$ cat src/rtl/gamepad_pmod_multi_rx_pkg.sv
// gamepad_pmod_pkg: shared constants and pad-word helpers for the gamepad pmod receiver
package gamepad_pmod_pkg;
   localparam int BITS_PER_PAD = 12;
   typedef logic [BITS_PER_PAD-1:0] pad_word_t;
   localparam pad_word_t EMPTY_PAD = 12'hFFF;
   localparam int BTN_B      = 11;
   localparam int BTN_Y      = 10;
   localparam int BTN_SELECT = 9;
   localparam int BTN_START  = 8;
   localparam int BTN_UP     = 7;
   localparam int BTN_DOWN   = 6;
   localparam int BTN_LEFT   = 5;
   localparam int BTN_RIGHT  = 4;
   localparam int BTN_A      = 3;
   localparam int BTN_X      = 2;
   localparam int BTN_L      = 1;
   localparam int BTN_R      = 0;
   // An all-ones word means nothing is plugged in, which reads as no buttons held
   function automatic pad_word_t pad_state(input pad_word_t raw);
      return (raw == EMPTY_PAD) ? '0 : raw;
   endfunction
endpackage

$ cat src/rtl/gamepad_pmod_multi_rx_if.sv
// gamepad_pmod_multi_rx_if: pmod pins towards the receiver, decoded pad state back out
interface gamepad_pmod_multi_rx_if #(parameter int NUM_PADS = 2);
   import gamepad_pmod_pkg::*;
   logic                           pmod_data;
   logic                           pmod_clk;
   logic                           pmod_latch;
   logic [NUM_PADS*BITS_PER_PAD-1:0] buttons;
   logic [NUM_PADS*BITS_PER_PAD-1:0] pressed_evt;
   logic [NUM_PADS*BITS_PER_PAD-1:0] released_evt;
   logic [NUM_PADS-1:0]            is_present;
   logic                           frame_valid;
   logic                           frame_err;
   logic                           link_active;
   modport master (output pmod_data, pmod_clk, pmod_latch,
                   input  buttons, pressed_evt, released_evt, is_present, frame_valid, frame_err, link_active);
   modport slave  (input  pmod_data, pmod_clk, pmod_latch,
                   output buttons, pressed_evt, released_evt, is_present, frame_valid, frame_err, link_active);
endinterface

$ cat src/rtl/gamepad_pmod_multi_rx_pad_decode.sv
// gamepad_pmod_pad_decode: registers one pad's buttons/presence and its press/release pulses
module gamepad_pmod_pad_decode
   import gamepad_pmod_pkg::*;
(
   input  logic      clk,
   input  logic      reset,
   input  logic      upd,
   input  pad_word_t raw,
   output pad_word_t buttons,
   output pad_word_t pressed_evt,
   output pad_word_t released_evt,
   output logic      is_present
);
   pad_word_t state;
   assign state = pad_state(raw);
   // Load new state on an update strobe; events are the bitwise difference and last one cycle
   always_ff @(posedge clk or posedge reset) begin
      if (reset) begin
         buttons      <= '0;
         pressed_evt  <= '0;
         released_evt <= '0;
         is_present   <= 1'b0;
      end else begin
         pressed_evt  <= upd ? state & ~buttons : '0;
         released_evt <= upd ? ~state & buttons : '0;
         if (upd) begin
            buttons    <= state;
            is_present <= raw != EMPTY_PAD;
         end
      end
   end
endmodule

$ cat src/rtl/gamepad_pmod_multi_rx.sv
// gamepad_pmod_multi_rx: multi-pad gamepad pmod receiver with length check, events and link timeout
module gamepad_pmod_multi_rx
   import gamepad_pmod_pkg::*;
#(
   parameter int NUM_PADS       = 2,
   parameter int SYNC_STAGES    = 2,
   parameter int TIMEOUT_CYCLES = 1048576
) (
   input logic                    clk,
   input logic                    reset,
   gamepad_pmod_multi_rx_if.slave bus
);
   localparam int MAX = NUM_PADS * BITS_PER_PAD;
   localparam int CW  = $clog2(MAX + 2);
   localparam int TW  = $clog2(TIMEOUT_CYCLES + 1);
   localparam logic [TW-1:0] TO_LAST = TW'(TIMEOUT_CYCLES - 1);
   localparam logic [CW-1:0] CNT_SAT = CW'(MAX + 1);

   logic [SYNC_STAGES-1:0] sync_d, sync_c, sync_l;
   logic                   prev_c, prev_l;
   logic                   clk_rise, latch_rise, good;
   logic [MAX-1:0]         shift_reg, data_reg, next_data;
   logic [CW-1:0]          bit_cnt;
   logic [TW-1:0]          to_cnt;
   logic                   link, commit_stb, err_stb, drop_stb;
   logic                   frame_valid, frame_err, link_active;
   logic [MAX-1:0]         buttons, pressed, released;
   logic [NUM_PADS-1:0]    present;

   // Bring the three asynchronous pmod pins into the clk domain and remember the last level
   always_ff @(posedge clk or posedge reset) begin
      if (reset) begin
         sync_d <= '0;
         sync_c <= '0;
         sync_l <= '0;
         prev_c <= 1'b0;
         prev_l <= 1'b0;
      end else begin
         sync_d <= {sync_d[SYNC_STAGES-2:0], bus.pmod_data};
         sync_c <= {sync_c[SYNC_STAGES-2:0], bus.pmod_clk};
         sync_l <= {sync_l[SYNC_STAGES-2:0], bus.pmod_latch};
         prev_c <= sync_c[SYNC_STAGES-1];
         prev_l <= sync_l[SYNC_STAGES-1];
      end
   end

   assign clk_rise   = sync_c[SYNC_STAGES-1] & ~prev_c;
   assign latch_rise = sync_l[SYNC_STAGES-1] & ~prev_l;

   // Length is good only on a whole number of pads; pads beyond the received count read as absent
   always_comb begin
      good      = 1'b0;
      next_data = '1;
      for (int p = 0; p < NUM_PADS; p++) begin
         if (bit_cnt == CW'((p + 1) * BITS_PER_PAD)) good = 1'b1;
         if (bit_cnt >= CW'((p + 1) * BITS_PER_PAD)) next_data[p*BITS_PER_PAD +: BITS_PER_PAD] = shift_reg[p*BITS_PER_PAD +: BITS_PER_PAD];
      end
   end

   // Shift, count, commit on latch and drop the link when no good frame arrives in time
   always_ff @(posedge clk or posedge reset) begin
      if (reset) begin
         shift_reg  <= '1;
         data_reg   <= '1;
         bit_cnt    <= '0;
         to_cnt     <= '0;
         link       <= 1'b0;
         commit_stb <= 1'b0;
         err_stb    <= 1'b0;
         drop_stb   <= 1'b0;
      end else begin
         commit_stb <= latch_rise & good;
         err_stb    <= latch_rise & ~good;
         drop_stb   <= 1'b0;
         if (clk_rise) shift_reg <= {shift_reg[MAX-2:0], sync_d[SYNC_STAGES-1]};
         if (latch_rise) bit_cnt <= clk_rise ? CW'(1) : '0;
         else if (clk_rise && bit_cnt != CNT_SAT) bit_cnt <= bit_cnt + 1'b1;
         if (latch_rise && good) begin
            data_reg <= next_data;
            to_cnt   <= '0;
            link     <= 1'b1;
         end else if (link && to_cnt == TO_LAST) begin
            data_reg <= '1;
            link     <= 1'b0;
            drop_stb <= 1'b1;
         end else if (to_cnt != TO_LAST) begin
            to_cnt <= to_cnt + 1'b1;
         end
      end
   end

   // Status pulses line up with the decoder outputs, one stage after the commit
   always_ff @(posedge clk or posedge reset) begin
      if (reset) begin
         frame_valid <= 1'b0;
         frame_err   <= 1'b0;
         link_active <= 1'b0;
      end else begin
         frame_valid <= commit_stb;
         frame_err   <= err_stb;
         link_active <= link;
      end
   end

   for (genvar p = 0; p < NUM_PADS; p++) begin : g_pad
      gamepad_pmod_pad_decode u_pad (
         .clk          (clk),
         .reset        (reset),
         .upd          (commit_stb | drop_stb),
         .raw          (data_reg[p*BITS_PER_PAD +: BITS_PER_PAD]),
         .buttons      (buttons[p*BITS_PER_PAD +: BITS_PER_PAD]),
         .pressed_evt  (pressed[p*BITS_PER_PAD +: BITS_PER_PAD]),
         .released_evt (released[p*BITS_PER_PAD +: BITS_PER_PAD]),
         .is_present   (present[p])
      );
   end

   assign bus.buttons      = buttons;
   assign bus.pressed_evt  = pressed;
   assign bus.released_evt = released;
   assign bus.is_present   = present;
   assign bus.frame_valid  = frame_valid;
   assign bus.frame_err    = frame_err;
   assign bus.link_active  = link_active;
endmodule

$ cat src/flat_wrapper.sv
// flat-port wrapper written by rule: the top's interface ports become plain ports
module gamepad_pmod_multi_rx_flat import gamepad_pmod_pkg::*;
#(
   parameter int NUM_PADS       = 2,
   parameter int SYNC_STAGES    = 2,
   parameter int TIMEOUT_CYCLES = 1048576
)
  (clk, reset, bus_pmod_data, bus_pmod_clk, bus_pmod_latch, bus_buttons, bus_pressed_evt, bus_released_evt, bus_is_present, bus_frame_valid, bus_frame_err, bus_link_active);
  gamepad_pmod_multi_rx_if #(.NUM_PADS(NUM_PADS)) bus_i ();
  input logic clk;
  input logic reset;
  input wire logic [$bits(bus_i.pmod_data)-1:0] bus_pmod_data;
  input wire logic [$bits(bus_i.pmod_clk)-1:0] bus_pmod_clk;
  input wire logic [$bits(bus_i.pmod_latch)-1:0] bus_pmod_latch;
  output wire logic [$bits(bus_i.buttons)-1:0] bus_buttons;
  output wire logic [$bits(bus_i.pressed_evt)-1:0] bus_pressed_evt;
  output wire logic [$bits(bus_i.released_evt)-1:0] bus_released_evt;
  output wire logic [$bits(bus_i.is_present)-1:0] bus_is_present;
  output wire logic [$bits(bus_i.frame_valid)-1:0] bus_frame_valid;
  output wire logic [$bits(bus_i.frame_err)-1:0] bus_frame_err;
  output wire logic [$bits(bus_i.link_active)-1:0] bus_link_active;
  assign bus_i.pmod_data = bus_pmod_data;
  assign bus_i.pmod_clk = bus_pmod_clk;
  assign bus_i.pmod_latch = bus_pmod_latch;
  assign bus_buttons = bus_i.buttons;
  assign bus_pressed_evt = bus_i.pressed_evt;
  assign bus_released_evt = bus_i.released_evt;
  assign bus_is_present = bus_i.is_present;
  assign bus_frame_valid = bus_i.frame_valid;
  assign bus_frame_err = bus_i.frame_err;
  assign bus_link_active = bus_i.link_active;
  gamepad_pmod_multi_rx #(.NUM_PADS(NUM_PADS), .SYNC_STAGES(SYNC_STAGES), .TIMEOUT_CYCLES(TIMEOUT_CYCLES)) u_core (.clk(clk), .reset(reset), .bus(bus_i));
endmodule
$ cat config.mk
export PLATFORM = ihp-sg13g2
export DESIGN_NAME = gamepad_pmod_multi_rx_flat
export DESIGN_NICKNAME = d
export VERILOG_FILES = /design/src/rtl/gamepad_pmod_multi_rx_pkg.sv /design/src/rtl/gamepad_pmod_multi_rx_if.sv /design/src/rtl/gamepad_pmod_multi_rx_pad_decode.sv /design/src/rtl/gamepad_pmod_multi_rx.sv /design/src/flat_wrapper.sv
export SDC_FILE = /design/constraint.sdc
export NUM_CORES = 1
export LEC_CHECK = 0
export ABC_CLOCK_PERIOD_IN_PS = 2800
export BUFFER_PORTS_ARGS = -buffer_cell sg13g2_buf_2
export CAP_MARGIN = 20
export CORE_MARGIN = 20
export CORE_UTILIZATION = 37
export CTS_BUF_LIST = sg13g2_buf_4
export DETAILED_ROUTE_END_ITERATION = 8
export PLACE_DENSITY = 0.61
export SYNTH_ARGS = -nofsm -noshare
export SYNTH_HDL_FRONTEND = slang
export SYNTH_SLANG_ARGS = --single-unit
$ cat constraint.sdc
create_clock -name clk -period 2.8 [get_ports clk]
set_input_delay 0.14 -clock clk [delete_from_list [all_inputs] [get_ports clk]]
set_output_delay 0.14 -clock clk [all_outputs]
set_load 0.02 [all_outputs]
==> flow_metrics.py, run 1 <==
metrics = {
    "global_routing": {
        "global_route.overflow_total": 0,
        "grt_antenna_before_repair": 0,
        "grt_start_max_net_pins": 17,
        "grt_use_total": 0.0537,
        "first_global_vias": 4656,
        "grt_pass1_wl_um": 30900,
    },
    "synthesis": {
        "share_of_the_synthesized_area_in_compound_gates_ao_oa_aoi_oai": 0.0545,
        "post_synth.cell_area_avg_um2": 22.3,
        "postSynthNetCount": 552,
        "yosys-mux-area-fraction": 0.0775,
        "post_synth_num_cell_types": 32,
        "yosys.area_share.xor_xnor": 0.00358,
        "synth-simple-area-share": 0.161,
        "synth-seq-area-share": 0.656,
        "synth_top_area_frac": 0.656,
        "combinational_family_with_the_most_area_after_synthesis": "simple AND/OR/NAND/NOR gates",
        "post_synth_instance_area_mm2": 0.0122,
        "postSynthCellCount": 547,
        "postSynthRegisterBits": 163,
        "yosys_most_used_dff": "dfrbpq_1",
        "synth_area_leaders": "dfrbpq_1, mux2_1, nor3_1, a21o_1, nor2_1",
        "netlist.top_cell.by_area": "dfrbpq_1",
        "yosysWarnings": 1,
    },
    "clock_network": {
        "cts_sinks": 163,
        "postCtsResizedCells": 0,
        "clockBufferDepth": 3,
        "cts_setup_buffers": 0,
        "cts_hold_buffers": 4,
        "cts_made_buffers": 49,
        "worst_skew_pair.late_latency_ns": 0.39,
        "clock_tree_from_tritoncts": "done",
        "cts_max_level": 5,
        "clk_pin_slew_worst_paths_ns": 0.04,
        "ctsRootBufferMaster": "buf_4",
    },
    "floorplan": {
        "taps": 0,
        "dieHeight_um": 221,
        "fp.coreArea_mm2": 0.0321,
        "design.die.area_mm2": 0.0490,
        "placement_rows": 47,
        "initial_util": 0.379,
        "dieWidth_um": 221,
        "io_pins": 82,
    },
    "timing": {
        "rsz0062_at_grt": "no",
        "highest_clock_rate_ghz": 0.625,
        "fanout_violations": 1,
        "hold_viol": 0,
        "finalSetupViolations": 0,
        "totalNegativeSetupSlack_ns": 0,
        "final_critical_delay_including_setup_and_external_delays_ns": 1.60,
        "fin_worst_skew_ns": 0.0113,
        "worst_pin_slew_ns": 0.343,
        "timing.final.max_slew_violations": 0,
        "max-slew-margin-rel": 0.863,
        "final_min_period_over_clock_period": 0.572,
    },
    "job": {
        "number_of_maximum_capacitance_constraint_violations": 0,
    },
    "layout": {
        "core_utilization_of_the_finished_layout": 0.426,
        "flow.area_growth_from_synthesis_pct": 12.5,
        "layout-drive-gt1-share": 0.199,
        "finalInstanceArea_mm2": 0.0137,
        "nNetsFinal": 707,
        "number_of_diodes": 0,
    },
    "setup_path": {
        "critical_path_s_slowest_cell": "nor3_2",
        "worst_r2r_startpoint": "u_core.bit_cnt[4]",
        "endpoint": "u_core.to_cnt[9]",
        "timing.critical_path.depth": 9,
        "regToRegSetupSlack_ns": 1.20,
        "crit_buf_inv": 4,
        "setup.worst_path.end_class": "register",
        "crit_path_max_incr_delay_ns": 0.26,
        "critical_path.reg2reg.endpoint": "u_core.to_cnt[9]",
        "cp.arrival_ns": 1.87,
        "worstSetupStartpointType": "register",
        "cp.required_ns": 3.07,
        "most_frequent_cell_on_the_critical_path": "buf_1",
        "reg2regPathDepth": 9,
        "setup.worst_path.class": "register to register",
        "worst-path-max-fanout": 8,
        "cpLargestDelayFamily": "buffers and inverters",
        "critPathLaunch": "u_core.bit_cnt[4]",
        "path_cells": "xnor2_1 -> nor3_2 -> nand2_2 -> inv_2 -> buf_1 -> buf_1 -> buf_1 -> nor2b_1 -> mux2_1",
    },
    "drt": {
        "finalWirelength_um": 19500,
        "detail_route.first_pass.iterations": 4,
        "drc_errors": 0,
        "metal3_wirelength_um": 8960,
        "vias_per_cell": 6.29,
        "routed-via-count": 4422,
        "metal4_wirelength_um": 274,
        "detail_route.iter0.violations": 162,
        "route.detailed.wl_per_inst_um": 27.7,
        "drt.antenna.violating_nets": 0,
        "routedLengthmetal2_um": 10200,
    },
    "pwr": {
        "net-switching-power_w": 0.000675,
        "seqPwrFrac": 0.718,
        "p_total_w": 0.00469,
        "power.leakage_nw": 1220,
        "vdd_ir_drop_max_mv": 3.89,
        "clock_power_share": 0.254,
        "pwr_density_cell_mw_per_mm2": 343,
        "power.internal_w": 0.00402,
        "p_comb_frac": 0.028,
        "netSwitchingFraction": 0.144,
    },
    "worst_hold_path": {
        "worst_min_path_class": "register to register",
    },
    "place": {
        "dpl.hpwl_um": 14600,
        "numPortBuffers": 81,
        "place_congestion": 0.468,
        "placedInstanceArea_mm2": 0.0129,
    },
    "status": {
        "run_status": "complete, but fails checks",
        "violations": "max-fanout violations",
    },
}
[layout by cell type, fill, tap and decap left out, types with 11 or more instances in the layout]
| cell type | instances |
|---|---|
| a21o_1 | 26 |
| a21oi_1 | 20 |
| and2_1 | 18 |
| and3_1 | 18 |
| buf_1 | 53 |
| buf_2 | 82 |
| buf_4 | 49 |
| dfrbpq_1 | 163 |
| inv_1 | 34 |
| mux2_1 | 52 |
| nand3_1 | 11 |
| nor2_1 | 43 |
| nor3_1 | 57 |
[layout make-up]
type                            instances  area, µm²
Inverter                               33        183
Timing Repair Buffer                  139       1190
Sequential cell                       163       7990
Clock inverter                          3       16.3
Multi-Input combinational cell        316       3610
Clock buffer                           49        711
Fill cell                            1912      18500
[metal layers]
layer,vias to the layer above,GRT usage,share of wire
Metal1,2324,-,-
Metal2,2032,0.132,0.53
Metal3,64,0.0877,0.46
Metal4,2,0,0.014
Metal5,-,0,0.00010
[stage by stage]
| step | setup slack (ns) | cells | hold slack, ns |
|---|---|---|---|
| floorplan | 1.04 | 547 | 0.172 |
| global placement | 1.28 | 647 | 0.186 |
| detailed placement | 1.19 | 647 | 0.184 |
| CTS | 1.19 | 703 | 0.196 |
| global route | 1.03 | 703 | 0.178 |
| finish | 1.20 | 703 | 0.195 |
[worst min path at each step]
stage | slack, ns | from | endpoint | cells past startpoint
after floorplan | 0.17 | bus_pmod_clk | u_core.sync_c[0] | 0
after global placement | 0.19 | u_core.sync_l[0] | u_core.sync_l[1] | 0
after detailed placement | 0.18 | u_core.err_stb | u_core.bus.frame_err | 0
after global routing | 0.18 | bus_pmod_latch | u_core.sync_l[0] | 2
after CTS | 0.20 | u_core.err_stb | u_core.bus.frame_err | 0
final | 0.20 | u_core.err_stb | u_core.bus.frame_err | 0
[power groups by stage]
| stage | Clock (W) | Combinational, W | Sequential, W |
|---|---|---|---|
| after floorplan | 0 | 0.000112 | 0.00339 |
| after global placement | 0 | 0.000127 | 0.00340 |
| after detailed placement | 0 | 0.000129 | 0.00341 |
| after CTS | 0.00121 | 0.000134 | 0.00337 |
| after global routing | 0.00131 | 0.000147 | 0.00338 |
| final | 0.00119 | 0.000132 | 0.00337 |
[cells by family (layout without fill, tap and decap cells)]
kind of cell / Yosys count / count (layout)
flops: 163 / 163
xor+xnor: 3 / 3
compound gates: 58 / 58
buf+inv: 68 / 224
simple gates: 203 / 203
mux: 52 / 52
[cell usage after synthesis, types with 2 or more instances]
cell type and number:
a21oi_1 20, or4_1 4, nor2_1 43, nand2_1 7
nor4_2 4, buf_2 6, mux2_1 52, nand2b_1 6
buf_8 8, o21ai_1 4, nor4_1 2, nand4_1 8
and2_1 18, xnor2_1 3, nand3_1 11, nor2b_1 10
dfrbpq_1 163, nand3b_1 3, or3_1 3, nor3_1 57
buf_1 20, a21o_1 26, a221oi_1 7, or2_1 4
inv_1 32, and4_1 3, and3_1 18
No activity file was read; power rests on OpenSTA's default activity.
==> run 2, diff against run 1 <==
--- a/config.mk
+++ b/config.mk
@@ -5,14 +5,14 @@
 export SDC_FILE = /design/constraint.sdc
 export NUM_CORES = 1
 export LEC_CHECK = 0
-export ABC_CLOCK_PERIOD_IN_PS = 2800
+export ABC_CLOCK_PERIOD_IN_PS = 1550
 export BUFFER_PORTS_ARGS = -buffer_cell sg13g2_buf_2
 export CAP_MARGIN = 20
 export CORE_MARGIN = 20
 export CORE_UTILIZATION = 37
 export CTS_BUF_LIST = sg13g2_buf_4
 export DETAILED_ROUTE_END_ITERATION = 8
-export PLACE_DENSITY = 0.61
+export PLACE_DENSITY = 0.58
 export SYNTH_ARGS = -nofsm -noshare
 export SYNTH_HDL_FRONTEND = slang
 export SYNTH_SLANG_ARGS = --single-unit
==> constraint.sdc (replaced) <==
create_clock -name clk -period 1.55 [get_ports clk]
set_input_delay 0.0775 -clock clk [delete_from_list [all_inputs] [get_ports clk]]
set_output_delay 0.0775 -clock clk [all_outputs]
set_load 0.02 [all_outputs]
==> run 2 against run 1 <==
The flow still finishes with violations (max-fanout violations). Total power grew 81%. Fmax is 10% higher. Die area is the same. Final area grew 0.69%. Register-to-register slack got worse by 1.1 ns. Non-clock buffer count grew 13. Cell count up 1.8%. Setup slack got worse by 1.1 ns. Hold slack worse by 0.15 ns. Flip-flop and latch count unchanged. Sequential share of layout area is 0.40 points lower. Critical path depth is 4 lower. Critical path type unchanged.
==> flow_metrics.py, run 2 (synthesized netlist as in run 1, its figures left out) <==
metrics = {
    "global_routing": {
        "grt_use_total": 0.0548,
        "grt_pass1_wl_um": 31800,
        "grt_start_max_net_pins": 17,
        "grt_antenna_before_repair": 0,
        "global_route.overflow_total": 0,
        "first_global_vias": 4838,
    },
    "timing": {
        "totalNegativeSetupSlack_ns": 0,
        "fanout_violations": 1,
        "rsz0062_at_grt": "no",
        "final_critical_delay_including_setup_and_external_delays_ns": 1.45,
        "highest_clock_rate_ghz": 0.690,
        "worst_pin_slew_ns": 0.306,
        "fin_worst_skew_ns": 0.00951,
        "hold_viol": 0,
        "max-slew-margin-rel": 0.878,
        "final_min_period_over_clock_period": 0.935,
        "finalSetupViolations": 0,
        "timing.final.max_slew_violations": 0,
    },
    "clock_network": {
        "cts_hold_buffers": 3,
        "cts_max_level": 5,
        "ctsRootBufferMaster": "buf_4",
        "worst_skew_pair.late_latency_ns": 0.38,
        "clk_pin_slew_worst_paths_ns": 0.04,
        "cts_made_buffers": 49,
        "cts_setup_buffers": 0,
        "clockBufferDepth": 3,
        "cts_sinks": 163,
        "postCtsResizedCells": 0,
        "clock_tree_from_tritoncts": "done",
    },
    "setup_path": {
        "setup.worst_path.class": "register to register",
        "reg2regPathDepth": 5,
        "regToRegSetupSlack_ns": 0.10,
        "cp.required_ns": 1.81,
        "critical_path_s_slowest_cell": "nor4_1",
        "path_cells": "nand3_1 -> nor4_1 -> a21oi_2 -> buf_1 -> a21o_1",
        "crit_path_max_incr_delay_ns": 0.32,
        "worst-path-max-fanout": 8,
        "worst_r2r_startpoint": "u_core.to_cnt[11]",
        "critPathLaunch": "u_core.to_cnt[11]",
        "setup.worst_path.end_class": "register",
        "cp.arrival_ns": 1.71,
        "worstSetupStartpointType": "register",
    },
    "status": {
        "run_status": "complete, but fails checks",
        "violations": "max-fanout violations",
    },
    "worst_hold_path": {
        "worst_min_path_class": "input port to async pin",
    },
    "floorplan": {
        "placement_rows": 47,
        "io_pins": 82,
        "dieWidth_um": 221,
        "design.die.area_mm2": 0.0490,
        "fp.coreArea_mm2": 0.0321,
        "taps": 0,
        "dieHeight_um": 221,
        "initial_util": 0.379,
    },
    "drt": {
        "route.detailed.wl_per_inst_um": 27.4,
        "routedLengthmetal2_um": 9820,
        "drt.antenna.violating_nets": 0,
        "detail_route.first_pass.iterations": 4,
        "detail_route.iter0.violations": 165,
        "drc_errors": 0,
        "finalWirelength_um": 19600,
        "vias_per_cell": 6.33,
        "routed-via-count": 4533,
        "metal4_wirelength_um": 378,
        "metal3_wirelength_um": 9450,
    },
    "pwr": {
        "net-switching-power_w": 0.00122,
        "power.internal_w": 0.00726,
        "netSwitchingFraction": 0.144,
        "seqPwrFrac": 0.717,
        "p_comb_frac": 0.028,
        "pwr_density_cell_mw_per_mm2": 615,
        "vdd_ir_drop_max_mv": 5.75,
        "power.leakage_nw": 1220,
        "clock_power_share": 0.255,
    },
    "layout": {
        "number_of_fill_cells_in_the_layout": 1858,
        "flow.area_growth_from_synthesis_pct": 13.3,
        "number_of_diodes": 0,
        "layout-drive-gt1-share": 0.200,
        "core_utilization_of_the_finished_layout": 0.429,
        "nNetsFinal": 720,
        "most-common-layout-cells": "dfrbpq_1, buf_2, buf_1",
        "final_common_cell": "dfrbpq_1",
    },
    "place": {
        "place_congestion": 0.459,
        "dpl.hpwl_um": 14800,
        "numPortBuffers": 81,
    },
    "job": {
        "number_of_maximum_capacitance_constraint_violations": 0,
    },
}
-- run 2: cell count changes in the layout (fill, tap and decap cells not counted) --
cell / change
buf_1: +11
inv_4: +1
dlygate4sd3_1: -1
buf_2: +3
inv_2: -1
-- run 2: final cells by class --
type | instances | area [µm²] | area share
clock buffer | 49 | 711 | 0.0516
clock inverter | 3 | 16.3 | 0.00118
inverter | 33 | 187 | 0.0136
multi-input combinational | 316 | 3610 | 0.261
sequential | 163 | 7990 | 0.579
timing repair buffer | 152 | 1280 | 0.0932
-- run 2: path summary, 6_finish.rpt --
kind	to
max	u_core.data_reg[7]
min	u_core.g_pad[1].u_pad.released_evt[11]
max reg2reg	u_core.data_reg[7]
min reg2reg	u_core.sync_d[1]
max in group asynchronous	u_core.g_pad[0].u_pad.pressed_evt[6]
min in group clk	u_core.sync_c[0]
-- run 2: power by group through the flow --
| stage | Clock, W | Combinational, W | Sequential, W |
|---|---|---|---|
| 2_1_floorplan | 0 | 0.000203 | 0.00611 |
| 3_3_place_gp | 0 | 0.000234 | 0.00614 |
| 3_5_place_dp | 0 | 0.000238 | 0.00615 |
| 4_1_cts | 0.00221 | 0.000246 | 0.00608 |
| 5_1_grt | 0.00240 | 0.000270 | 0.00610 |
| 6_report | 0.00216 | 0.000241 | 0.00608 |
-- run 2: per-layer routing --
| layer | GRT usage | vias to the layer above | part of all wire |
|---|---|---|---|
| Metal5 | 0 | - | 0 |
| Metal4 | 0 | 0 | 0.019 |
| Metal3 | 0.0923 | 74 | 0.48 |
| Metal2 | 0.131 | 2097 | 0.50 |
| Metal1 | - | 2362 | - |
-- run 2: worst max-delay path: cells and delay by family, from the launching register on --
kind	cells	cell delay, ns
and+or+nand+nor	2	0.58
AOI/OAI and AO/OA	2	0.35
DFF	1	0.22
buffers and inverters	1	0.18
-- run 2: stage by stage --
| stage | std cells | hold WS, ns | instance area, µm² | power (W) | setup slack (ns) |
|---|---|---|---|---|---|
| 2_1_floorplan | 547 | 0.110 | 12200 | 0.00632 | 0.438 |
| 3_3_place_gp | 661 | 0.170 | 13000 | 0.00638 | 0.235 |
| 3_5_place_dp | 661 | 0.169 | 13000 | 0.00639 | 0.105 |
| 4_1_cts | 716 | 0.0399 | 13800 | 0.00854 | 0.0995 |
| 5_1_grt | 716 | 0.0231 | 13800 | 0.00877 | 0.0221 |
| 6_report | 716 | 0.0444 | 13800 | 0.00848 | 0.100 |
==> run 3, diff against run 2 <==
--- a/config.mk
+++ b/config.mk
@@ -8,7 +8,6 @@
 export ABC_CLOCK_PERIOD_IN_PS = 1550
 export BUFFER_PORTS_ARGS = -buffer_cell sg13g2_buf_2
 export CAP_MARGIN = 20
-export CORE_MARGIN = 20
 export CORE_UTILIZATION = 37
 export CTS_BUF_LIST = sg13g2_buf_4
 export DETAILED_ROUTE_END_ITERATION = 8
==> run 3 against run 2 <==
The flow still finishes with violations (max-fanout violations). Clock-buffer cell count did not move. Fmax up 8.6%. Largest cell class unchanged. Critical path depth up 3. Largest power group unchanged. Global-route usage increased by 0.069 points. Utilization grew 0.056 points.
==> flow_metrics.py, run 3 (synthesized netlist as in run 1, its figures left out) <==
metrics = {
    "timing": {
        "finalSetupViolations": 0,
        "totalNegativeSetupSlack_ns": 0,
        "worst_pin_slew_ns": 0.293,
        "fin_worst_skew_ns": 0.0120,
        "fin_worst_hold_slack_ns": 0.0583,
        "timing.final.max_slew_violations": 0,
        "final_min_period_over_clock_period": 0.861,
        "fanout_violations": 1,
        "max-slew-margin-rel": 0.883,
        "rsz0062_at_grt": "no",
        "highest_clock_rate_ghz": 0.749,
        "hold_viol": 0,
        "final_critical_delay_including_setup_and_external_delays_ns": 1.33,
    },
    "layout": {
        "nNetsFinal": 723,
        "number_of_diodes": 0,
        "number_of_fill_cells_in_the_layout": 1885,
        "most-common-layout-cells": "dfrbpq_1, buf_2, buf_1",
        "layout-drive-gt1-share": 0.196,
        "flow.area_growth_from_synthesis_pct": 13.4,
        "final_common_cell": "dfrbpq_1",
    },
    "place": {
        "place_congestion": 0.540,
        "dpl.hpwl_um": 14400,
        "numPortBuffers": 81,
    },
    "pwr": {
        "vdd_ir_drop_max_mv": 8.72,
        "clock_power_share": 0.252,
        "net-switching-power_w": 0.00119,
        "power.leakage_nw": 1220,
        "p_comb_frac": 0.028,
        "seqPwrFrac": 0.720,
        "netSwitchingFraction": 0.140,
        "pwr_density_cell_mw_per_mm2": 612,
        "power.internal_w": 0.00726,
    },
    "clock_network": {
        "postCtsResizedCells": 0,
        "cts_max_level": 5,
        "clock_tree_from_tritoncts": "done",
        "clockBufferDepth": 3,
        "worst_skew_pair.late_latency_ns": 0.39,
        "clk_pin_slew_worst_paths_ns": 0.04,
        "ctsRootBufferMaster": "buf_4",
        "cts_made_buffers": 49,
        "cts_sinks": 163,
    },
    "setup_path": {
        "setup.worst_path.class": "register to register",
        "path_cells": "xnor2_1 -> nor3_2 -> nand2_2 -> inv_2 -> buf_1 -> buf_1 -> nor2b_1 -> mux2_1",
        "crit_buf_inv": 3,
        "most_frequent_cell_on_the_critical_path": "buf_1",
        "critical_path.reg2reg.endpoint": "u_core.to_cnt[11]",
        "regToRegSetupSlack_ns": 0.22,
        "cp.required_ns": 1.81,
        "crit_path_max_incr_delay_ns": 0.21,
        "worst_r2r_startpoint": "u_core.bit_cnt[4]",
        "cpLargestDelayFamily": "buffers and inverters",
        "reg2regPathDepth": 8,
        "worstSetupStartpointType": "register",
        "worst-path-max-fanout": 8,
        "setup.worst_path.end_class": "register",
        "critical_path_s_slowest_cell": "dfrbpq_1",
        "cp.arrival_ns": 1.60,
    },
    "drt": {
        "detail_route.iter0.violations": 144,
        "routed-via-count": 4493,
        "detail_route.first_pass.iterations": 4,
        "drc_errors": 0,
        "finalWirelength_um": 19200,
        "drt.antenna.violating_nets": 0,
        "route.detailed.wl_per_inst_um": 26.8,
        "vias_per_cell": 6.25,
    },
    "floorplan": {
        "design.die.area_mm2": 0.0468,
        "io_pins": 82,
        "fp.coreArea_mm2": 0.0321,
        "taps": 0,
        "placement_rows": 47,
        "dieHeight_um": 216,
        "initial_util": 0.379,
        "dieWidth_um": 216,
    },
    "global_routing": {
        "first_global_vias": 4733,
        "grt_use_total": 0.0555,
        "grt_pass1_wl_um": 30900,
        "grt_start_max_net_pins": 17,
        "global_route.overflow_total": 0,
        "grt_antenna_before_repair": 0,
    },
    "status": {
        "violations": "max-fanout violations",
        "run_status": "complete, but fails checks",
    },
    "worst_hold_path": {
        "worst_min_path_class": "input port to async pin",
    },
    "job": {
        "number_of_maximum_capacitance_constraint_violations": 0,
    },
}
==> run 3: cell count changes in the layout (fill, tap and decap cells not counted) <==
| cell | change |
|---|---|
| buf_1 | +5 |
| buf_2 | -2 |
==> run 3: what timing repair did <==
| action | 4_1_cts | 5_1_grt |
|---|---|---|
| endpoints found under the hold margin | 3 | 0 |
| setup buffers | 0 | 0 |
| hold buffers | 3 | 0 |
==> run 3: per-stage QoR <==
stage / utilization / instances / setup WS [ns] / cell area (µm²) / total power [W]
6_report: 0.429 / 719 / 0.216 / 13800 / 0.00845
3_5_place_dp: 0.405 / 664 / 0.230 / 13000 / 0.00639
3_3_place_gp: 0.405 / 664 / 0.255 / 13000 / 0.00638
4_1_cts: 0.429 / 719 / 0.223 / 13800 / 0.00850
2_1_floorplan: - / 547 / 0.438 / 12200 / 0.00632
5_1_grt: 0.429 / 719 / 0.0973 / 13800 / 0.00874
==> run 3: area by class of cell <==
| type | count | area [µm²] | share of cell area |
|---|---|---|---|
| repair buffers | 155 | 1300 | 0.0943 |
| multi-input cells | 316 | 3610 | 0.261 |
| inverters | 33 | 187 | 0.0135 |
| clock buffers | 49 | 711 | 0.0515 |
| flip-flops and latches | 163 | 7990 | 0.578 |
| clock inverters | 3 | 16.3 | 0.00118 |
==> run 3: layer usage <==
layer   part of all wire  GRT usage  wire length (µm)
Metal2              0.50      0.129              9620
Metal3              0.49     0.0965              9340
Metal4             0.015          0               282
Metal5                 0          0                 0
==> run 3: worst max-delay path by stage <==
stage                            from  depth (start not counted)                 to  slack (ns)
global route         u_core.to_cnt[4]                          6        u_core.link         0.1
detailed placement  u_core.bit_cnt[4]                          8  u_core.to_cnt[13]        0.23
global placement     u_core.to_cnt[5]                          6        u_core.link        0.25
CTS                 u_core.bit_cnt[4]                          8  u_core.to_cnt[11]        0.22
finish              u_core.bit_cnt[4]                          8  u_core.to_cnt[11]        0.22
floorplan            u_core.to_cnt[4]                          6  u_core.to_cnt[18]        0.44
==> run 3: tightest hold or removal path, stage by stage <==
cell and delay, ns:
buf_2 0.07, inv_4 0.06, buf_1 0.11
==> run 3: power by group through the flow <==
stage | Sequential [W] | Clock (W) | Combinational, W
floorplan | 0.00611 | 0 | 0.000203
finish | 0.00608 | 0.00213 | 0.000238
detailed placement | 0.00615 | 0 | 0.000234
global route | 0.00611 | 0.00236 | 0.000267
CTS | 0.00608 | 0.00218 | 0.000241
global placement | 0.00614 | 0 | 0.000233
